The PDK used here is IHP SG13G2 with a modified .lib file: the timing, capacitance and power values were changed, while the .lef, .gds and wire RC files are unchanged. All results below are for the modified .lib, and differ from what the original PDK gives.

[src/rtl/store_buffer_aligner.sv]
// Store buffer: aligns SB/SH/SW stores to word writes, queues them in a FIFO and drains to memory.
// Optional macro STORE_MISALIGN_TRAP_EN traps misaligned SH/SW instead of force-aligning them.

`ifndef FUNCT3_SB
`define FUNCT3_SB 3'b000
`endif
`ifndef FUNCT3_SH
`define FUNCT3_SH 3'b001
`endif
`ifndef FUNCT3_SW
`define FUNCT3_SW 3'b010
`endif

module store_buffer_aligner #(
  parameter int unsigned DEPTH = 4,
  parameter int unsigned CNT_W = $clog2(DEPTH) + 1
) (
  input  logic             clock,
  input  logic             reset,
  input  logic             st_valid,
  output logic             st_ready,
  input  logic [2:0]       st_funct3,
  input  logic [31:0]      st_addr,
  input  logic [31:0]      st_data,
  output logic             mem_valid,
  input  logic             mem_ready,
  output logic [31:0]      mem_addr,
  output logic [31:0]      mem_wdata,
  output logic [3:0]       mem_be,
  input  logic [31:0]      ld_addr,
  output logic             ld_hit,
`ifdef STORE_MISALIGN_TRAP_EN
  output logic             misalign_err,
  output logic [31:0]      misalign_addr,
`endif
  output logic [CNT_W-1:0] count,
  output logic             empty
);

  localparam int unsigned PTR_W = $clog2(DEPTH);
  localparam logic [CNT_W-1:0] FULL_CNT = CNT_W'(DEPTH);

  logic [29:0]      waddr_q [DEPTH];
  logic [31:0]      wdata_q [DEPTH];
  logic [3:0]       be_q    [DEPTH];
  logic [DEPTH-1:0] valid_q;

  logic [PTR_W-1:0] rd_ptr_q, wr_ptr_q;
  logic [CNT_W-1:0] count_q, count_d;

  logic        fmt_ok;
  logic [31:0] al_wdata;
  logic [3:0]  al_be;
  logic [1:0]  b;
  logic        st_fire;
  logic        enq;
  logic        deq;

  assign b = st_addr[1:0];

  always_comb begin
    fmt_ok   = 1'b0;
    al_wdata = st_data;
    al_be    = 4'b0000;
    case (st_funct3)
      `FUNCT3_SB: begin
        fmt_ok   = 1'b1;
        al_wdata = {4{st_data[7:0]}};
        al_be    = 4'b0001 << b;
      end
      `FUNCT3_SH: begin
        fmt_ok   = 1'b1;
        al_wdata = {2{st_data[15:0]}};
        al_be    = b[1] ? 4'b1100 : 4'b0011;
      end
      `FUNCT3_SW: begin
        fmt_ok   = 1'b1;
        al_wdata = st_data;
        al_be    = 4'b1111;
      end
      default: begin
        fmt_ok = 1'b0;
      end
    endcase
  end

  // No bypass: a full buffer refuses stores even while it is dequeuing.
  assign st_ready = (count_q != FULL_CNT);
  assign st_fire  = st_valid && st_ready;
  assign empty    = (count_q == '0);
  assign count    = count_q;

`ifdef STORE_MISALIGN_TRAP_EN
  logic        misaligned;
  logic        mis_fire;
  logic        misalign_err_q;
  logic [31:0] misalign_addr_q;

  assign misaligned = ((st_funct3 == `FUNCT3_SH) && b[0]) ||
                      ((st_funct3 == `FUNCT3_SW) && (b != 2'b00));
  assign mis_fire   = st_fire && misaligned;
  assign enq        = st_fire && fmt_ok && !misaligned;

  always_ff @(posedge clock) begin
    if (reset) begin
      misalign_err_q  <= 1'b0;
      misalign_addr_q <= '0;
    end else begin
      misalign_err_q <= mis_fire;
      if (mis_fire) begin
        misalign_addr_q <= st_addr;
      end
    end
  end

  assign misalign_err  = misalign_err_q;
  assign misalign_addr = misalign_addr_q;
`else
  assign enq = st_fire && fmt_ok;
`endif

  assign deq     = mem_valid && mem_ready;
  assign count_d = count_q + CNT_W'(enq) - CNT_W'(deq);

  always_ff @(posedge clock) begin
    if (reset) begin
      rd_ptr_q <= '0;
      wr_ptr_q <= '0;
      count_q  <= '0;
      valid_q  <= '0;
    end else begin
      if (deq) begin
        valid_q[rd_ptr_q] <= 1'b0;
        rd_ptr_q          <= rd_ptr_q + PTR_W'(1);
      end
      if (enq) begin
        valid_q[wr_ptr_q] <= 1'b1;
        wr_ptr_q          <= wr_ptr_q + PTR_W'(1);
      end
      count_q <= count_d;
    end
  end

  // Payload storage needs no reset: valid_q and the empty gating below qualify it.
  always_ff @(posedge clock) begin
    if (enq) begin
      waddr_q[wr_ptr_q] <= st_addr[31:2];
      wdata_q[wr_ptr_q] <= al_wdata;
      be_q[wr_ptr_q]    <= al_be;
    end
  end

  assign mem_valid = !empty;
  assign mem_addr  = empty ? 32'h0 : {waddr_q[rd_ptr_q], 2'b00};
  assign mem_wdata = empty ? 32'h0 : wdata_q[rd_ptr_q];
  assign mem_be    = empty ? 4'h0  : be_q[rd_ptr_q];

  // Word-level match against pending entries; the entry leaving this cycle still counts.
  always_comb begin
    ld_hit = 1'b0;
    for (int i = 0; i < DEPTH; i++) begin
      if (valid_q[i] && (waddr_q[i] == ld_addr[31:2])) begin
        ld_hit = 1'b1;
      end
    end
  end

  logic unused_ld_bits;
  assign unused_ld_bits = ^ld_addr[1:0];

endmodule

[config.mk]
export PLATFORM = ihp-sg13g2
export DESIGN_NAME = store_buffer_aligner
export DESIGN_NICKNAME = d
export VERILOG_FILES = /design/src/rtl/store_buffer_aligner.sv
export SDC_FILE = /design/constraint.sdc
export NUM_CORES = 1
export LEC_CHECK = 0
export BUFFER_PORTS_ARGS = -buffer_cell sg13g2_buf_2
export CORE_MARGIN = 24
export CORE_UTILIZATION = 25
export DETAILED_ROUTE_END_ITERATION = 16
export GPL_TIMING_DRIVEN = 0
export LIB_FILES = /design/modified/sg13g2_stdcell_typ_1p20V_25C.lib
export SYNTH_ARGS = -nofsm -noshare
export SYNTH_HDL_FRONTEND = slang
export SYNTH_SLANG_ARGS = --single-unit
[constraint.sdc]
create_clock -name clock -period 1.5 [get_ports clock]
set_clock_uncertainty 0.1 [all_clocks]
set_input_delay 0.075 -clock clock [delete_from_list [all_inputs] [get_ports clock]]
set_output_delay 0.075 -clock clock [all_outputs]
set_load 0.03 [all_outputs]
[ihp-sg13g2_excerpts/config.mk]
# Excerpt of ihp-sg13g2/config.mk
# A value set with ?= is a default, which the design's own settings replace.
export DONT_USE_CELLS += \
sg13g2_lgcp_1 \
sg13g2_sighold \
sg13g2_slgcp_1 \
sg13g2_dfrbp_2
export IO_PLACER_V ?= Metal2
export IO_PLACER_H ?= Metal3
export MIN_ROUTING_LAYER    ?= Metal2
export MAX_ROUTING_LAYER    ?= Metal5
[ihp-sg13g2_excerpts/tech.lef]
# Excerpt of ihp-sg13g2/lef/sg13g2_tech.lef
LAYER Metal1
  TYPE ROUTING ;
  DIRECTION HORIZONTAL ;
  PITCH 0.42 ;
  WIDTH 0.16 ;
END Metal1
LAYER Metal2
  TYPE ROUTING ;
  DIRECTION VERTICAL ;
  PITCH 0.48 ;
  WIDTH 0.20 ;
END Metal2
LAYER Metal3
  TYPE ROUTING ;
  DIRECTION HORIZONTAL ;
  PITCH 0.42 ;
  WIDTH 0.20 ;
END Metal3
LAYER Metal4
  TYPE ROUTING ;
  DIRECTION VERTICAL ;
  PITCH 0.48 ;
  WIDTH 0.20 ;
END Metal4
LAYER Metal5
  TYPE ROUTING ;
  DIRECTION HORIZONTAL ;
  PITCH 0.42 ;
  WIDTH 0.20 ;
END Metal5
# Excerpt of ihp-sg13g2/lef/sg13g2_stdcell.lef
SITE CoreSite
  CLASS CORE ;
  SIZE 0.48 BY 3.78 ;
END CoreSite
[ihp-sg13g2_excerpts/setRC.tcl]
# Excerpt of ihp-sg13g2/setRC.tcl
# Resistance in kohm and capacitance in pF, per um of wire. Final timing uses extracted values instead.
set_layer_rc -layer Metal2 -resistance 2.53519E-03 -capacitance 1.69121E-04
set_layer_rc -layer Metal3 -resistance 1.54329E-03 -capacitance 1.82832E-04
set_layer_rc -layer Metal4 -resistance 6.31424E-04 -capacitance 1.66454E-04
set_layer_rc -layer Metal5 -resistance 6.84051E-04 -capacitance 8.57431E-05
set_wire_rc -signal -resistance 2.07259E-03 -capacitance 1.73072E-04
set_wire_rc -clock -resistance 2.48603E-03 -capacitance 1.44812E-04
[ihp-sg13g2_excerpts/modified/cells.lib]
/* modified .lib (not the original values) */
/* Excerpt of the modified library that the flow read. It holds, for a selection of cell families,
   the type with the most instances after synthesis of the first run. It also covers part of the
   worst setup path after synthesis of the first run. Some of that path's arcs have their delay
   table, with only the index points near the path's slews and loads. Further tables are examples,
   with their first few index points only. Everything else is left out. */
/* /design/modified/sg13g2_stdcell_typ_1p20V_25C.lib (modified) */
library (sg13g2_stdcell_typ_1p20V_25C) {
  delay_model : table_lookup;
  capacitive_load_unit (1,pf);
  leakage_power_unit : "1pW";
  time_unit : "1ns";
  voltage_unit : "1V";
  nom_voltage : 1.2;
  power_lut_template (POWER_7x7ds1) {
    variable_1 : input_transition_time;
    variable_2 : total_output_net_capacitance;
  }
  lu_table_template (TIMING_DELAY_7x7ds1) {
    variable_1 : input_net_transition;
    variable_2 : total_output_net_capacitance;
  }
  power_lut_template (passive_POWER_7x1ds1) {
    variable_1 : input_transition_time;
  }
  cell (sg13g2_a21oi_1) {
    area : 9.072;
    cell_leakage_power : 57.2385;
    pin (Y) {
      direction : "output";
      function : "!((A1*A2)+B1)";
      timing () {
        related_pin : "A1";
        timing_sense : negative_unate;
        timing_type : combinational;
        cell_rise (TIMING_DELAY_7x7ds1) {
          index_1 ("0.0186, 0.0966");
          index_2 ("0.001, 0.0234, 0.039");
          values ( \
            "0.0328371, 0.125092, 0.188115", \
            "0.0508535, 0.147813, 0.211133" \
          );
        }
      }
    }
    pin (A1) {
      direction : "input";
      capacitance : 0.00283308;
    }
    pin (A2) {
      direction : "input";
      capacitance : 0.00286652;
    }
    pin (B1) {
      direction : "input";
      capacitance : 0.00270559;
    }
  }
  cell (sg13g2_and2_1) {
    area : 9.072;
    cell_leakage_power : 86.6943;
    pin (X) {
      direction : "output";
      function : "(A*B)";
      timing () {
        related_pin : "A";
        timing_sense : positive_unate;
        timing_type : combinational;
        cell_fall (TIMING_DELAY_7x7ds1) {
          index_1 ("0.0186, 0.0966");
          index_2 ("0.001, 0.0234, 0.039");
          values ( \
            "0.0304455, 0.0606409, 0.0794999", \
            "0.0485663, 0.0795145, 0.0984496" \
          );
        }
      }
    }
    pin (A) {
      direction : "input";
      capacitance : 0.00340703;
    }
    pin (B) {
      direction : "input";
      capacitance : 0.0033984;
    }
  }
  cell (sg13g2_buf_1) {
    area : 7.2576;
    pin (X) {
      direction : "output";
      function : "A";
      timing () {
        related_pin : "A";
        timing_sense : positive_unate;
        timing_type : combinational;
        cell_fall (TIMING_DELAY_7x7ds1) {
          index_1 ("0.0186, 0.0966, 0.174");
          index_2 ("0.0234, 0.039, 0.0648");
          values ( \
            "0.0614979, 0.0813812, 0.114096", \
            "0.0810175, 0.100938, 0.133679", \
            "0.0931745, 0.113158, 0.145986" \
          );
        }
      }
    }
    pin (A) {
      direction : "input";
      capacitance : 0.00221812;
    }
  }
  cell (sg13g2_buf_2) {
    area : 9.072;
    cell_leakage_power : 125.266;
    pin (X) {
      direction : "output";
      function : "A";
      timing () {
        related_pin : "A";
        timing_sense : positive_unate;
        timing_type : combinational;
        cell_fall (TIMING_DELAY_7x7ds1) {
          index_1 ("0.0186, 0.0966");
          index_2 ("0.001, 0.0468");
          values ( \
            "0.0347972, 0.0698638", \
            "0.0554774, 0.0912849" \
          );
        }
      }
    }
    pin (A) {
      direction : "input";
      capacitance : 0.00256687;
    }
  }
  cell (sg13g2_dfrbpq_1) {
    area : 48.9888;
    cell_leakage_power : 290.994;
    pin (Q) {
      direction : "output";
      function : "IQ";
      timing () {
        related_pin : "CLK";
        timing_sense : non_unate;
        timing_type : rising_edge;
        cell_fall (TIMING_DELAY_7x7ds1) {
          index_1 ("0.0186, 0.0966, 0.174");
          index_2 ("0.001, 0.0234, 0.039");
          values ( \
            "0.092571, 0.125471, 0.146239", \
            "0.115136, 0.148112, 0.168962", \
            "0.130306, 0.163264, 0.184091" \
          );
        }
      }
    }
    pin (CLK) {
      direction : "input";
      capacitance : 0.00301895;
      internal_power () {
        rise_power (passive_POWER_7x1ds1) {
          index_1 ("0.0186, 0.0966, 0.174");
          values ( \
            "0.0165702, 0.0159907, 0.0160303" \
          );
        }
      }
    }
    pin (D) {
      direction : "input";
      capacitance : 0.00154739;
    }
    pin (RESET_B) {
      direction : "input";
      capacitance : 0.00554446;
    }
    ff (IQ,IQN) {
      clear : "RESET_B'";
      clocked_on : "CLK";
      next_state : "D";
    }
  }
  cell (sg13g2_inv_1) {
    area : 5.4432;
    cell_leakage_power : 27.7214;
    pin (Y) {
      direction : "output";
      function : "!(A)";
    }
    pin (A) {
      direction : "input";
      capacitance : 0.00401443;
    }
  }
  cell (sg13g2_inv_2) {
    area : 7.2576;
    pin (Y) {
      direction : "output";
      function : "!(A)";
      timing () {
        related_pin : "A";
        timing_sense : negative_unate;
        timing_type : combinational;
        cell_fall (TIMING_DELAY_7x7ds1) {
          index_1 ("0.174, 0.3294");
          index_2 ("0.001, 0.0468");
          values ( \
            "0.0433918, 0.152702", \
            "0.0544721, 0.203895" \
          );
        }
      }
    }
    pin (A) {
      direction : "input";
      capacitance : 0.00794483;
    }
  }
  cell (sg13g2_mux2_1) {
    area : 18.144;
    cell_leakage_power : 118.243;
    pin (X) {
      direction : "output";
      function : "(!S*A0)+(S*A1)";
      timing () {
        related_pin : "A0";
        timing_sense : positive_unate;
        timing_type : combinational;
        cell_rise (TIMING_DELAY_7x7ds1) {
          index_1 ("0.0186, 0.0966, 0.174");
          index_2 ("0.001, 0.0234, 0.039");
          values ( \
            "0.043547, 0.0824729, 0.10694", \
            "0.0631221, 0.102231, 0.126752", \
            "0.0764428, 0.116044, 0.140644" \
          );
        }
      }
      internal_power () {
        related_pin : "S";
        rise_power (POWER_7x7ds1) {
          index_1 ("0.0186, 0.0966");
          index_2 ("0.001, 0.0234, 0.039");
          values ( \
            "0.0111644, 0.0116326, 0.0116664", \
            "0.0110521, 0.0114965, 0.0115683" \
          );
        }
      }
    }
    pin (A0) {
      direction : "input";
      capacitance : 0.00280836;
    }
    pin (A1) {
      direction : "input";
      capacitance : 0.00291346;
    }
    pin (S) {
      direction : "input";
      capacitance : 0.00510081;
    }
  }
  cell (sg13g2_nand2_1) {
    area : 7.2576;
    cell_leakage_power : 34.9356;
    pin (Y) {
      direction : "output";
      function : "!(A*B)";
      timing () {
        related_pin : "A";
        timing_sense : negative_unate;
        timing_type : combinational;
        cell_rise (TIMING_DELAY_7x7ds1) {
          index_1 ("0.0186, 0.0966, 0.174");
          index_2 ("0.001, 0.0234");
          values ( \
            "0.0195375, 0.0746999", \
            "0.0375868, 0.111381", \
            "0.0465942, 0.140445" \
          );
        }
      }
    }
    pin (A) {
      direction : "input";
      capacitance : 0.00334768;
    }
    pin (B) {
      direction : "input";
      capacitance : 0.00345462;
    }
  }
  cell (sg13g2_nor2b_1) {
    area : 9.072;
    cell_leakage_power : 84.6677;
    pin (Y) {
      direction : "output";
      function : "!(A+!B_N)";
    }
    pin (A) {
      direction : "input";
      capacitance : 0.00283578;
    }
    pin (B_N) {
      direction : "input";
      capacitance : 0.00219795;
    }
  }
  cell (sg13g2_nor3_2) {
    area : 16.3296;
    pin (Y) {
      direction : "output";
      function : "!(A+B+C)";
      timing () {
        related_pin : "B";
        timing_sense : negative_unate;
        timing_type : combinational;
        cell_rise (TIMING_DELAY_7x7ds1) {
          index_1 ("0.0186, 0.0966");
          index_2 ("0.001, 0.0468");
          values ( \
            "0.0601687, 0.250537", \
            "0.0829965, 0.277594" \
          );
        }
      }
    }
    pin (A) {
      direction : "input";
      capacitance : 0.0055869;
    }
    pin (B) {
      direction : "input";
      capacitance : 0.00557925;
    }
    pin (C) {
      direction : "input";
      capacitance : 0.00540469;
    }
  }
  cell (sg13g2_o21ai_1) {
    area : 9.072;
    cell_leakage_power : 112.71;
    pin (Y) {
      direction : "output";
      function : "!((A1+A2)*B1)";
      timing () {
        related_pin : "A1";
        timing_sense : negative_unate;
        timing_type : combinational;
        cell_rise (TIMING_DELAY_7x7ds1) {
          index_1 ("0.0186, 0.0966");
          index_2 ("0.001, 0.0234");
          values ( \
            "0.0568153, 0.190083", \
            "0.0810461, 0.217627" \
          );
        }
      }
    }
    pin (A1) {
      direction : "input";
      capacitance : 0.00384357;
    }
    pin (A2) {
      direction : "input";
      capacitance : 0.00380828;
    }
    pin (B1) {
      direction : "input";
      capacitance : 0.00365898;
    }
  }
  cell (sg13g2_or2_2) {
    area : 10.8864;
    cell_leakage_power : 141.22;
    pin (X) {
      direction : "output";
      function : "(A+B)";
      timing () {
        related_pin : "A";
        timing_sense : positive_unate;
        timing_type : combinational;
        cell_rise (TIMING_DELAY_7x7ds1) {
          index_1 ("0.0186, 0.0966");
          index_2 ("0.001, 0.0468");
          values ( \
            "0.0592539, 0.122986", \
            "0.0962286, 0.160645" \
          );
        }
      }
    }
    pin (A) {
      direction : "input";
      capacitance : 0.00316836;
    }
    pin (B) {
      direction : "input";
      capacitance : 0.00294588;
    }
  }
  cell (sg13g2_tiehi) {
    area : 7.2576;
    cell_leakage_power : 52.8402;
    pin (L_HI) {
      direction : "output";
      function : "1";
    }
  }
  cell (sg13g2_xnor2_1) {
    area : 14.5152;
    cell_leakage_power : 81.8021;
    pin (Y) {
      direction : "output";
      function : "!(A^B)";
      timing () {
        related_pin : "A";
        timing_sense : non_unate;
        timing_type : combinational;
        cell_rise (TIMING_DELAY_7x7ds1) {
          index_1 ("0.0186, 0.0966");
          index_2 ("0.001, 0.0234, 0.039");
          values ( \
            "0.0391652, 0.134219, 0.19897", \
            "0.0589952, 0.15738, 0.222393" \
          );
        }
      }
      internal_power () {
        related_pin : "B";
        rise_power (POWER_7x7ds1) {
          index_1 ("0.0186, 0.0966, 0.174");
          index_2 ("0.001, 0.0234, 0.039");
          values ( \
            "0.00715919, 0.00712944, 0.00696702", \
            "0.00685572, 0.00699761, 0.00696313", \
            "0.00686075, 0.00701015, 0.00696066" \
          );
        }
      }
    }
    pin (A) {
      direction : "input";
      capacitance : 0.00758942;
    }
    pin (B) {
      direction : "input";
      capacitance : 0.00686922;
    }
  }
}
(results with the modified .lib)
# Use of the excerpt's cells after synthesis of the first run
# cell_type n total_area_um2
set synth_cells_by_type {}
lappend synth_cells_by_type {dfrbpq_1 277 13569.9}
lappend synth_cells_by_type {mux2_1 188 3411.1}
lappend synth_cells_by_type {o21ai_1 86 780.2}
lappend synth_cells_by_type {nand2_1 81 587.9}
lappend synth_cells_by_type {xnor2_1 77 1117.7}
lappend synth_cells_by_type {and2_1 66 598.8}
lappend synth_cells_by_type {a21oi_1 44 399.2}
lappend synth_cells_by_type {buf_2 44 399.2}
lappend synth_cells_by_type {buf_1 35 254.0}
lappend synth_cells_by_type {nor2b_1 25 226.8}
lappend synth_cells_by_type {inv_1 6 32.7}
lappend synth_cells_by_type {nor3_2 2 32.7}
lappend synth_cells_by_type {or2_2 1 10.9}
lappend synth_cells_by_type {inv_2 1 7.3}
lappend synth_cells_by_type {tiehi 1 7.3}
lappend synth_cells_by_type {{other types (18)} 230 4828.1}
lappend synth_cells_by_type {{all cells} 1164 26263.4}

# Slew, load and delay along the worst setup path after synthesis of the first run
# OpenSTA, ideal clock, no wires.
dict set report synth_path_start {
  path_type {flip-flop to output port}
  launch_clk_at_ns 0.0000
}
# cell_type pins edge_in_out in_slew_ns fanout load_pF arc_delay_ns t_out_ns
set synth_arcs {}
lappend synth_arcs {dfrbpq_1 CLK->Q rise->fall 0.0000 2 0.0325 0.1322 0.1322}
lappend synth_arcs {buf_2 A->X fall->fall 0.0635 7 0.0237 0.0643 0.1965}
lappend synth_arcs {nor3_2 B->Y fall->rise 0.0283 2 0.0381 0.2176 0.4141}
lappend synth_arcs {inv_2 A->Y rise->fall 0.2500 6 0.0188 0.0988 0.5129}
lappend synth_arcs {buf_2 A->X fall->fall 0.0732 10 0.0304 0.0721 0.5850}
lappend synth_arcs {buf_1 A->X fall->fall 0.0338 10 0.0340 0.0789 0.6639}
lappend synth_arcs {and2_1 A->X fall->fall 0.0636 1 0.0300 0.0795 0.7434}
dict set report synth_capture {
  arrival_ns 0.7434
  required_time_ns 1.3250
  slack_ns 0.5816
}

(results with the modified .lib)
==> insert_results.sql, run 1 <==
INSERT INTO impl_metrics (metric_group, metric, value, unit) VALUES
('final_layout', 'antenna_cells', '0', ''),
('final_layout', 'fin_cells', '1724', ''),
('cts', 'worst_skew_pair.late_latency', '140', 'ps'),
('cts', 'cts_root_buffer', 'sg13g2_buf_16', ''),
('final_layout', 'synthToLayoutAreaGrowth', '24.8', '%'),
('logic_synthesis', 'synth.ff_latch_count', '277', ''),
('floorplanning', 'die_area', '0.138', 'mm²'),
('timing', 'relSlewSlack', '85.2', '%'),
('pwr', 'total_power', '31.3', 'mW'),
('final_layout', 'finish.net_count', '1823', ''),
('drt', 'first_iter_violations', '445', ''),
('drt', 'drc_errors', '0', ''),
('pwr', 'pwr_density_cell', '954', 'mW/mm²'),
('worst_setup_path', 'setup.worst_path.end_class', 'output port', ''),
('timing', 'final_hold_viol_count', '0', ''),
('placed_design', 'hpwlAfterDp', '55.2', 'mm'),
('cts', 'clock_path_buffers', '3', ''),
('logic_synthesis', 'ys.warnings.count', '1', ''),
('worst_setup_path', 'cp_data_required_time', '1320', 'ps'),
('pwr', 'seq_power_share', '58.5', '%'),
('final_layout', 'drive_gt1_share', '15.8', '%'),
('timing', 'rsz0062_at_grt', 'no', ''),
('floorplanning', 'design.portCount', '178', ''),
('global_routing', 'grt_start_max_net_pins', '9', ''),
('drt', 'route.metal3.wl', '32.9', 'mm'),
('pwr', 'power.share.combinational', '10.5', '%'),
('pwr', 'switchingPower', '4.44', 'mW'),
('global_routing', 'grt_pass1_wl', '94.9', 'mm'),
('drt', 'route.layer.metal2.wl', '33.5', 'mm'),
('pwr', 'clock_share_of_power', '31.0', '%'),
('floorplanning', 'floorplan.rows', '85', ''),
('hold_path', 'worst_hold_path_type', 'in2reg', ''),
('pwr', 'leakage', '4130', 'nW'),
('drt', 'post_drt_wl_per_cell', '39.0', 'µm'),
('placed_design', 'placed_cells_incl_taps', '1638', ''),
('cts', 'clock_transition_time_at_the_flip_flop_clock_pins_of_the_worst_setup_and_hold_paths', '10', 'ps'),
('drt', 'first_pass_iters', '6', ''),
('floorplanning', 'initial_standard_cell_utilization_of_the_core', '25.2', '%'),
('cts', 'cts_buffer_count', '44', ''),
('pwr', 'internal_power', '26.8', 'mW'),
('timing', 'fmax', '727', 'MHz'),
('floorplanning', 'width_of_the_die', '372', 'µm'),
('global_routing', 'grt_usage', '6.26', '%'),
('timing', 'finalSetupViolations', '0', ''),
('run', 'cap_violations', '0', ''),
('worst_setup_path', 'worstSetupPathType', 'reg2out', ''),
('cts', 'cts-htree-levels', '3', ''),
('cts', 'cts.repair.resized', '0', ''),
('cts', 'numClockSinks', '277', ''),
('logic_synthesis', 'postSynthAreaPerCell', '22.6', 'µm²'),
('drt', 'finalWirelength', '67.2', 'mm'),
('pwr', 'power.share.switching', '14.2', '%'),
('timing', 'min_period', '1380', 'ps'),
('placed_design', 'globalplace.congestion', '0.563', ''),
('final_layout', 'num-fill-cells', '6649', ''),
('logic_synthesis', 'distinct_cells_synth', '33', ''),
('drt', 'vias', '10000', ''),
('timing', 'final_tns_setup', '0', 'ps'),
('outcome', 'run_status', 'finished, final reports clean', ''),
('drt', 'detail-route-antenna-nets', '0', ''),
('logic_synthesis', 'synth_cells', '1164', ''),
('floorplanning', 'design.core.area', '0.104', 'mm²'),
('worst_setup_path', 'cp.arrival', '1200', 'ps'),
('placed_design', 'portBuffers', '133', ''),
('floorplanning', 'die_height', '372', 'µm'),
('global_routing', 'grt_overflow', '0', ''),
('timing', 'transition_time_at_the_pin_with_the_least_slew_margin', '372', 'ps'),
('cts', 'tritoncts', 'done', ''),
('drt', 'avg_vias_per_cell', '5.83', ''),
('worst_setup_path', 'path_max_fanout', '3', ''),
('logic_synthesis', 'post_synth_instance_area', '0.0263', 'mm²'),
('logic_synthesis', 'ys_seq_area_share', '51.7', '%'),
('timing', 'fanout_violations', '0', ''),
('timing', 'report.final.slew_viol_count', '0', ''),
('worst_setup_path', 'crit_path_start_kind', 'flop', ''),
('worst_setup_path', 'ff2ff_path_depth', '11', ''),
('hold_path', 'whs_path_cells', '2', ''),
('global_routing', 'antenna_violations_before_repair', '0', ''),
('timing', 'tcrit_tclk_final', '91.8', '%'),
('global_routing', 'vias_in_the_first_global_route', '11100', ''),
('pwr', 'vdd_drop_max', '42.0', 'mV'),
('floorplanning', 'tapcell.inserted', '0', ''),
('final_layout', 'post-route-util', '31.5', '%'),
('timing', 'hold_slack', '23.7', 'ps'),
('drt', 'metal4_wirelength', '741', 'µm');
## repair_timing
action | in CTS | in global routing
endpoints found under the hold margin | 141 | 0
hold buffers | 36 | 0
setup buffers | 0 | 0
## power groups by stage
stage | combinational, mW | clock [mW] | sequential (mW)
final | 3.29 | 9.69 | 18.3
after global routing | 3.52 | 9.99 | 18.4
after CTS | 3.29 | 9.71 | 18.3
after detailed placement | 3.17 | 0 | 18.4
after global placement | 3.09 | 0 | 18.3
after floorplan | 2.35 | 0 | 18.1
## worst paths after layout
path | from | to | slack (ps)
worst min-delay path | st_data[2] | wdata_q[3][2] | 20
worst max-delay path | waddr_q[1][25] | ld_hit | 120
worst min register to register | wdata_q[0][24] | wdata_q[0][24] | 80
worst max register to register | count[0] | waddr_q[1][16] | 240
## synth_stat cells
master / number / area [µm²]
sg13g2_nand3_1: 2 / 18.1
sg13g2_a21oi_1: 44 / 399
sg13g2_tielo: 1 / 7.26
sg13g2_o21ai_1: 86 / 780
sg13g2_inv_1: 6 / 32.7
sg13g2_dfrbpq_1: 277 / 13600
sg13g2_a21oi_2: 1 / 14.5
sg13g2_nand2_2: 1 / 10.9
sg13g2_tiehi: 1 / 7.26
sg13g2_inv_2: 1 / 7.26
sg13g2_nor2_2: 1 / 10.9
sg13g2_buf_1: 35 / 254
sg13g2_xor2_1: 43 / 624
sg13g2_nor2_1: 15 / 109
sg13g2_nor4_1: 16 / 174
sg13g2_nor3_1: 1 / 9.07
sg13g2_or2_2: 1 / 10.9
sg13g2_nor2b_1: 25 / 227
sg13g2_nand3b_1: 2 / 25.4
sg13g2_buf_16: 4 / 181
sg13g2_buf_8: 19 / 448
sg13g2_buf_2: 44 / 399
sg13g2_nand2_1: 81 / 588
sg13g2_nand4_1: 30 / 327
sg13g2_nand2b_1: 9 / 81.6
sg13g2_mux2_1: 188 / 3410
sg13g2_a21o_1: 2 / 25.4
sg13g2_nor3_2: 2 / 32.7
sg13g2_and2_1: 66 / 599
sg13g2_xnor2_1: 77 / 1120
sg13g2_a221oi_1: 1 / 14.5
sg13g2_buf_4: 16 / 232
sg13g2_mux4_1: 66 / 2510
## registers in the layout, summed over array words and instances, names as in the netlist, named ones only
name      cells
wr_ptr_q      2
valid_q       4
count         3
wdata_q     128
be_q         16
waddr_q     120
rd_ptr_q      2
## critical path: stages (launching register included)
cell and delay, ps:
sg13g2_dfrbpq_1 120, sg13g2_xnor2_1 120, sg13g2_nand4_1 190, sg13g2_nor4_1 300, sg13g2_nand4_1 150, sg13g2_nand4_1 90
sg13g2_buf_2 80
## per-layer routing
layer	up-vias	part of all wire, %	track usage [%]
Metal5	-	0.094	0
Metal4	2	1.1	0
Metal3	132	49	11.1
Metal2	4695	50	14.2
Metal1	5219	-	-
## logic make-up after synthesis
family	synth area share, %
flops	51.7
mux	22.6
simple gates	8.46
compound gates	4.70
buf+inv	5.92
xor+xnor	6.63
other cells	0.0553
## cells in the final DEF (no fill, tap or decap), types with 2 or more instances in the layout
master                  n
sg13g2_buf_1           99
sg13g2_dfrbpq_1       277
sg13g2_and2_1          66
sg13g2_nor2b_1         25
sg13g2_nand4_1         30
sg13g2_mux2_1         188
sg13g2_tielo            2
sg13g2_buf_8           20
sg13g2_nor4_1          16
sg13g2_buf_4           16
sg13g2_nor3_2           2
sg13g2_dlygate4sd3_1   36
sg13g2_xnor2_1         77
sg13g2_nand3b_1         2
sg13g2_xor2_1          43
sg13g2_buf_2          177
sg13g2_buf_16          53
sg13g2_a21o_1           2
sg13g2_nor2_1          15
sg13g2_o21ai_1         86
sg13g2_nand2b_1         9
sg13g2_nand3_1          2
sg13g2_nand2_1         81
sg13g2_mux4_1          66
sg13g2_a21oi_1         44
sg13g2_tiehi          277
sg13g2_inv_1            6
## stage by stage
step | cell area [µm²] | setup WS [ps]
final | 32800 | 124
after global routing | 32800 | 30.6
after CTS | 32800 | 91.7
after detailed placement | 29900 | 234
after global placement | 29500 | 269
after floorplan | 28300 | 582
## area by class of cell
class                           instances  area, µm²  share of cell area, %
Multi-Input combinational cell        760      11100                   33.9
Clock buffer                           50       2250                   6.85
Timing Repair Buffer                  233       2260                   6.89
Inverter                                7       39.9                  0.122
Buffer                                118       1520                   4.62
Sequential cell                       277      13600                   41.4
Tie cell                              279       2020                   6.18
Note: power is estimated with default switching activity, not from simulation.
==> run 2: changes to the inputs <==
Settings changed: CORE_UTILIZATION 25 to 30.
Clock period 1.5 ns to 1.3 ns, I/O delays scaled along.
(results with the modified .lib)
==> insert_results.sql, run 2 (synthesis gave the netlist of run 1 again) <==
INSERT INTO impl_metrics (metric_group, metric, value, unit) VALUES
('worst_setup_path', 'worstSetupPathType', 'reg2out', ''),
('cts', 'tritoncts', 'done', ''),
('pwr', 'pwr_density_cell', '1100', 'mW/mm²'),
('hold_path', 'whs_path_cells', '4', ''),
('timing', 'final_tns_setup', '0', 'ps'),
('timing', 'fanout_violations', '0', ''),
('pwr', 'total_power', '36.1', 'mW'),
('drt', 'first_iter_violations', '460', ''),
('global_routing', 'grt_start_max_net_pins', '9', ''),
('floorplanning', 'die_height', '344', 'µm'),
('global_routing', 'grt_overflow', '0', ''),
('worst_setup_path', 'most_used_cell_cp', 'sg13g2_nand4_1', ''),
('drt', 'detail-route-antenna-nets', '0', ''),
('placed_design', 'globalplace.congestion', '0.559', ''),
('worst_setup_path', 'cp_data_required_time', '1130', 'ps'),
('worst_setup_path', 'regToRegSetupSlack', '90', 'ps'),
('floorplanning', 'design.portCount', '178', ''),
('placed_design', 'hpwlAfterDp', '52.7', 'mm'),
('hold_path', 'worst_hold_path_type', 'in2reg', ''),
('worst_setup_path', 'path_max_fanout', '3', ''),
('floorplanning', 'width_of_the_die', '344', 'µm'),
('placed_design', 'place_ws', '46.3', 'ps'),
('cts', 'clock_path_buffers', '3', ''),
('cts', 'cts_root_buffer', 'sg13g2_buf_16', ''),
('final_layout', 'post-route-util', '38.2', '%'),
('global_routing', 'grt_pass1_wl', '92.3', 'mm'),
('timing', 'hold_slack', '34.6', 'ps'),
('final_layout', 'fin_cells', '1729', ''),
('cts', 'numClockSinks', '277', ''),
('worst_setup_path', 'setup.worst_path.end_class', 'output port', ''),
('floorplanning', 'initial_standard_cell_utilization_of_the_core', '30.5', '%'),
('timing', 'finalSetupViolations', '0', ''),
('drt', 'first_pass_iters', '4', ''),
('pwr', 'switchingPower', '5.10', 'mW'),
('cts', 'cts-htree-levels', '3', ''),
('pwr', 'vdd_drop_max', '13.2', 'mV'),
('worst_setup_path', 'cp_cell_sequence', 'xnor2_1 -> nand4_1 -> nor4_2 -> nand4_1 -> nand4_1 -> buf_2', ''),
('cts', 'cts_buffer_count', '44', ''),
('final_layout', 'seqCellArea', '0.0136', 'mm²'),
('global_routing', 'vias_in_the_first_global_route', '11100', ''),
('pwr', 'clock_share_of_power', '31.0', '%'),
('timing', 'final_hold_viol_count', '0', ''),
('timing', 'report.final.slew_viol_count', '0', ''),
('pwr', 'seq_power_share', '58.5', '%'),
('floorplanning', 'tapcell.inserted', '0', ''),
('drt', 'finalWirelength', '65.0', 'mm'),
('worst_setup_path', 'crit_path_top_delay_cell', 'sg13g2_nand4_1', ''),
('final_layout', 'synthToLayoutAreaGrowth', '25.2', '%'),
('run', 'cap_violations', '0', ''),
('worst_setup_path', 'cp_slowest_stage_delay', '230', 'ps'),
('placed_design', 'postPlaceCellArea', '0.0299', 'mm²'),
('drt', 'post_drt_wl_per_cell', '37.6', 'µm'),
('pwr', 'internal_power', '31.0', 'mW'),
('cts', 'worst_skew_pair.late_latency', '140', 'ps'),
('pwr', 'leakage', '3100', 'nW'),
('timing', 'layout_setup_ws', '48.0', 'ps'),
('global_routing', 'grt_usage', '7.10', '%'),
('final_layout', 'biggestRegsByFlops', 'wdata_q (128), waddr_q (120), be_q (16)', ''),
('worst_setup_path', 'crit_family', 'simple AND/OR/NAND/NOR gates', ''),
('cts', 'clock_transition_time_at_the_flip_flop_clock_pins_of_the_worst_setup_and_hold_paths', '10', 'ps'),
('floorplanning', 'floorplan.rows', '77', ''),
('placed_design', 'placed_cells_incl_taps', '1638', ''),
('timing', 'tcrit_tclk_final', '96.3', '%'),
('timing', 'fmax', '799', 'MHz'),
('worst_setup_path', 'cp.arrival', '1090', 'ps'),
('worst_setup_path', 'crit_path_start_kind', 'flop', ''),
('final_layout', 'leading_cell_types_in_the_layout_fill_and_taps_excluded', 'sg13g2_dfrbpq_1, sg13g2_tiehi, sg13g2_mux2_1, sg13g2_buf_2, sg13g2_buf_1', ''),
('timing', 'rsz0062_at_grt', 'yes', ''),
('final_layout', 'drive_gt1_share', '16.5', '%'),
('drt', 'avg_vias_per_cell', '5.89', ''),
('drt', 'vias', '10200', ''),
('worst_setup_path', 'worstPathBufferInverterCount', '1', ''),
('final_layout', 'antenna_cells', '0', ''),
('pwr', 'power.share.combinational', '10.5', '%'),
('floorplanning', 'design.core.area', '0.0861', 'mm²'),
('global_routing', 'antenna_violations_before_repair', '0', ''),
('timing', 'transition_time_at_the_pin_with_the_least_slew_margin', '282', 'ps'),
('worst_setup_path', 'ff2ff_path_depth', '11', ''),
('timing', 'min_period', '1250', 'ps'),
('timing', 'relSlewSlack', '88.8', '%'),
('final_layout', 'largest_register_ff_count', '128', ''),
('final_layout', 'final_area', '0.0329', 'mm²'),
('final_layout', 'largest_register_by_flop_count', 'wdata_q', ''),
('pwr', 'power.share.switching', '14.1', '%'),
('final_layout', 'finish.net_count', '1828', ''),
('drt', 'drc_errors', '0', ''),
('worst_setup_path', 'timing.critical_path.depth', '6', ''),
('final_layout', 'num-fill-cells', '5225', ''),
('outcome', 'run_status', 'finished, final reports clean', ''),
('floorplanning', 'die_area', '0.118', 'mm²'),
('final_layout', 'combined_area_of_the_multi_input_logic_cells', '0.0111', 'mm²'),
('placed_design', 'portBuffers', '133', '');
-- run 2: cell type report --
cell class                 instances  share of cell area [%]
inverter                           7                   0.121
tie                              279                    6.16
clock buffer                      50                    6.83
timing repair buffer             238                    7.12
buffer                           118                    4.61
multi-input combinational        760                    33.9
sequential                       277                    41.3
-- run 2: final timing paths --
check | from | endpoint
worst max-delay path | waddr_q[1][25] | ld_hit
worst min-delay path | mem_ready | rd_ptr_q[0]
worst max register to register | count[1] | waddr_q[1][18]
worst min register to register | wdata_q[1][31] | wdata_q[1][31]
-- run 2: timing repair --
item / CTS / global route
hold endpoints to repair: 156 / 0
cloned: 0 / 0
setup buffers: 1 / 1
pin swaps: 1 / 2
hold buffers: 39 / 0
gates resized for setup: 6 / 6
setup endpoints to repair: 36 / 44
-- run 2: worst register-to-register path, stage by stage (launching register included) --
cell and delay (ps):
sg13g2_dfrbpq_1 110, sg13g2_buf_8 40, sg13g2_nor2_2 40, sg13g2_a221oi_1 100, sg13g2_buf_2 80, sg13g2_nand4_1 100, sg13g2_buf_2 80, sg13g2_buf_8 50
sg13g2_buf_1 130, sg13g2_buf_16 70, sg13g2_buf_1 120, sg13g2_mux2_1 100
-- run 2: power groups by stage --
stage	clock network [mW]	registers, mW	logic, mW
after floorplan	0	20.9	2.71
after global placement	0	21.1	3.55
after detailed placement	0	21.2	3.64
after CTS	11.2	21.1	3.79
after global routing	11.5	21.2	4.07
final	11.2	21.1	3.80
-- run 2: layer usage --
layer	vias to the layer above	wire length, µm	track usage, %
Metal5	-	97	0
Metal4	6	1190	0.0430
Metal3	174	31400	12.5
Metal2	4777	32300	16.2
Metal1	5228	-	-
==> run 3: changes to the inputs <==
Settings changed: ABC_AREA from default to 1, PLACE_DENSITY_LB_ADDON from default to 0.3.
(results with the modified .lib)
==> insert_results.sql, run 3 <==
INSERT INTO impl_metrics (metric_group, metric, value, unit) VALUES
('outcome', 'run_status', 'finished, final reports clean', ''),
('hold_path', 'worst_hold_path_type', 'in2reg', ''),
('final_layout', 'most_frequent_standard_cell_in_the_layout_excluding_fill_and_tap_cells', 'sg13g2_a21oi_1', ''),
('cts', 'worst_skew_pair.late_latency', '140', 'ps'),
('logic_synthesis', 'distinct_cells_synth', '33', ''),
('drt', 'route.metal3.wl', '43.3', 'mm'),
('logic_synthesis', 'dominantRegCellSynth', 'sg13g2_dfrbpq_1', ''),
('logic_synthesis', 'synth_cells', '1786', ''),
('timing', 'relSlewSlack', '88.2', '%'),
('logic_synthesis', 'synth_top_cells_by_count', 'sg13g2_a21oi_1, sg13g2_dfrbpq_1, sg13g2_inv_1', ''),
('placed_design', 'globalplace.congestion', '0.567', ''),
('global_routing', 'grt_usage', '9.53', '%'),
('drt', 'detail-route-antenna-nets', '0', ''),
('logic_synthesis', 'synthDominantCellAreaShare', '50.4', '%'),
('logic_synthesis', 'ys_seq_area_share', '50.4', '%'),
('final_layout', 'seqCellArea', '0.0136', 'mm²'),
('timing', 'tcrit_tclk_final', '93.4', '%'),
('worst_setup_path', 'cp_cell_sequence', 'buf_1 -> inv_2 -> buf_2 -> buf_1 -> buf_4 -> buf_1 -> buf_4 -> o21ai_1 -> a21oi_1 -> buf_2', ''),
('logic_synthesis', 'post_synth_instance_area', '0.0269', 'mm²'),
('floorplanning', 'die_area', '0.121', 'mm²'),
('drt', 'route.layer.metal2.wl', '41.2', 'mm'),
('timing', 'fanout_violations', '0', ''),
('global_routing', 'antenna_violations_before_repair', '0', ''),
('timing', 'min_period', '1210', 'ps'),
('placed_design', 'postPlaceCellArea', '0.0310', 'mm²'),
('worst_setup_path', 'worstSetupPathType', 'reg2out', ''),
('logic_synthesis', 'post-synth-top-area-cell', 'sg13g2_dfrbpq_1', ''),
('logic_synthesis', 'synth.ff_latch_count', '277', ''),
('pwr', 'leakage', '3110', 'nW'),
('cts', 'clock_path_buffers', '3', ''),
('global_routing', 'grt_start_max_net_pins', '9', ''),
('worst_setup_path', 'crit_path_start_kind', 'flop', ''),
('logic_synthesis', 'postSynthAreaPerCell', '15.1', 'µm²'),
('final_layout', 'finish.net_count', '2512', ''),
('placed_design', 'hpwlAfterDp', '74.7', 'mm'),
('floorplanning', 'tapcell.inserted', '0', ''),
('logic_synthesis', 'ys_top_cells_by_area', 'sg13g2_dfrbpq_1, sg13g2_a21oi_1, sg13g2_nor2_1, sg13g2_o21ai_1, sg13g2_inv_1', ''),
('global_routing', 'grt_pass1_wl', '127', 'mm'),
('drt', 'finalWirelength', '91.0', 'mm'),
('worst_setup_path', 'path_max_fanout', '8', ''),
('timing', 'hold_slack', '35.3', 'ps'),
('final_layout', 'post-route-util', '38.7', '%'),
('timing', 'rsz0062_at_grt', 'no', ''),
('cts', 'cts-htree-levels', '3', ''),
('final_layout', 'drive_gt1_share', '12.7', '%'),
('drt', 'metal4_wirelength', '5.50', 'mm'),
('timing', 'transition_time_at_the_pin_with_the_least_slew_margin', '295', 'ps'),
('floorplanning', 'design.core.area', '0.0883', 'mm²'),
('worst_setup_path', 'worstPathBufferInverterCount', '8', ''),
('timing', 'fmax', '823', 'MHz'),
('worst_setup_path', 'crit_family', 'buffers and inverters', ''),
('floorplanning', 'floorplan.rows', '78', ''),
('final_layout', 'num-fill-cells', '5657', ''),
('final_layout', 'leading_cell_types_in_the_layout_fill_and_taps_excluded', 'sg13g2_a21oi_1, sg13g2_dfrbpq_1, sg13g2_tiehi, sg13g2_inv_1, sg13g2_nor2_1', ''),
('cts', 'numClockSinks', '277', ''),
('logic_synthesis', 'ys.warnings.count', '1', ''),
('floorplanning', 'die_height', '348', 'µm'),
('timing', 'finalSetupViolations', '0', ''),
('final_layout', 'final_area', '0.0342', 'mm²'),
('pwr', 'vdd_drop_max', '16.5', 'mV'),
('cts', 'cts_buffer_count', '44', ''),
('cts', 'tritoncts', 'done', ''),
('floorplanning', 'design.portCount', '178', ''),
('worst_setup_path', 'crit_path_top_delay_cell', 'sg13g2_a21oi_1', ''),
('worst_setup_path', 'cp_slowest_stage_delay', '100', 'ps'),
('final_layout', 'biggestRegsByFlops', 'wdata_q (128), waddr_q (120), be_q (16)', ''),
('worst_setup_path', 'cp.arrival', '1050', 'ps'),
('final_layout', 'synthToLayoutAreaGrowth', '26.9', '%'),
('final_layout', 'antenna_cells', '0', ''),
('timing', 'report.final.slew_viol_count', '0', ''),
('pwr', 'pwr_density_cell', '1310', 'mW/mm²'),
('floorplanning', 'initial_standard_cell_utilization_of_the_core', '30.5', '%'),
('cts', 'cts_root_buffer', 'sg13g2_buf_16', ''),
('timing', 'final_hold_viol_count', '0', ''),
('placed_design', 'placed_cells_incl_taps', '2313', ''),
('logic_synthesis', 'synth.most_common_cell', 'sg13g2_a21oi_1', ''),
('drt', 'avg_vias_per_cell', '6.14', ''),
('global_routing', 'vias_in_the_first_global_route', '14800', ''),
('final_layout', 'largest_register_by_flop_count', 'wdata_q', ''),
('drt', 'topRoutingLayerUsed', 'Metal5', ''),
('cts', 'clock_transition_time_at_the_flip_flop_clock_pins_of_the_worst_setup_and_hold_paths', '10', 'ps'),
('floorplanning', 'width_of_the_die', '348', 'µm'),
('run', 'cap_violations', '0', ''),
('worst_setup_path', 'most_used_cell_cp', 'sg13g2_buf_1', ''),
('global_routing', 'grt_overflow', '0', ''),
('drt', 'first_pass_iters', '5', ''),
('worst_setup_path', 'setup.worst_path.end_class', 'output port', ''),
('worst_setup_path', 'cp_data_required_time', '1130', 'ps'),
('drt', 'first_iter_violations', '1132', ''),
('placed_design', 'portBuffers', '145', ''),
('drt', 'vias', '14800', ''),
('final_layout', 'largest_register_ff_count', '128', ''),
('final_layout', 'combined_area_of_the_multi_input_logic_cells', '0.0109', 'mm²'),
('drt', 'post_drt_wl_per_cell', '37.7', 'µm'),
('final_layout', 'fin_cells', '2413', ''),
('drt', 'drc_errors', '0', '');
run 3: cell count changes after synthesis, sizes merged, moves of 66 or more:
cell	before	now
mux2	188	61
inv	7	232
a21oi	45	412
a22oi	0	88
nor2	16	222
o21ai	86	153
mux4	66	0
run 3: kinds of logic (layout without fill, tap and decap cells):
family	count (synthesis)	count (layout)	synth area share, %
compound gates	654	654	22.7
xor+xnor	31	31	1.67
buf+inv	369	719	9.45
flops	277	277	50.4
mux	61	61	4.11
other cells	2	279	0.0539
simple gates	392	392	11.7
run 3: worst paths after layout:
check	startpoint	endpoint	slack [ps]	cells after the start
hold / removal	mem_ready	rd_ptr_q[0]	40	4
setup reg to reg	count[1]	waddr_q[1][27]	90	14
hold reg to reg	wdata_q[0][10]	wdata_q[0][10]	80	1
setup / recovery	flop	mem_addr[28]	90	10
run 3: layout make-up:
class	count	area share [%]
flip-flops and latches	277	39.7
multi-input cells	1138	31.8
repair buffers	300	8.58
clock buffers	50	6.57
tie cells	279	5.92
plain buffers	137	3.63
inverters	232	3.86
run 3: stage by stage:
| step | worst slack [ps] | TNS (ps) | total power [mW] |
|---|---|---|---|
| global placement | 21.1 | 0 | 32.7 |
| finish | 85.5 | 0 | 44.9 |
| global route | 1.62 | 0 | 46.1 |
| CTS | 0.889 | 0 | 44.7 |
| floorplan | 252 | 0 | 28.4 |
| detailed placement | -116 | -3080 | 33.3 |
run 3: worst reg2reg max path, stage delays in order (launching register included):
cell,delay (ps)
sg13g2_dfrbpq_1,130
sg13g2_buf_16,50
sg13g2_inv_8,20
sg13g2_nand3_1,30
sg13g2_buf_2,50
sg13g2_nand2_2,60
sg13g2_nor2b_2,90
sg13g2_nand2_1,60
sg13g2_buf_4,60
sg13g2_buf_2,80
sg13g2_buf_8,60
sg13g2_buf_2,90
sg13g2_buf_2,70
sg13g2_buf_1,120
sg13g2_a21oi_1,80
run 3: per-layer routing:
metal,track usage (%),vias to the layer above
Metal5,0.239,-
Metal4,0.365,47
Metal3,16.6,681
Metal2,21.4,6939
Metal1,-,7156
run 3: repair_timing:
item                                    in CTS  in global routing
gates resized for setup                     26                 14
endpoints found under the setup margin      94                 64
hold buffers                                47                  0
setup buffers                                0                  3
endpoints found under the hold margin      164                  0
run 3: power by group:
group          internal (mW)  switching, mW
sequential              21.6           1.08
combinational           4.28           6.67
clock                   8.40           2.85
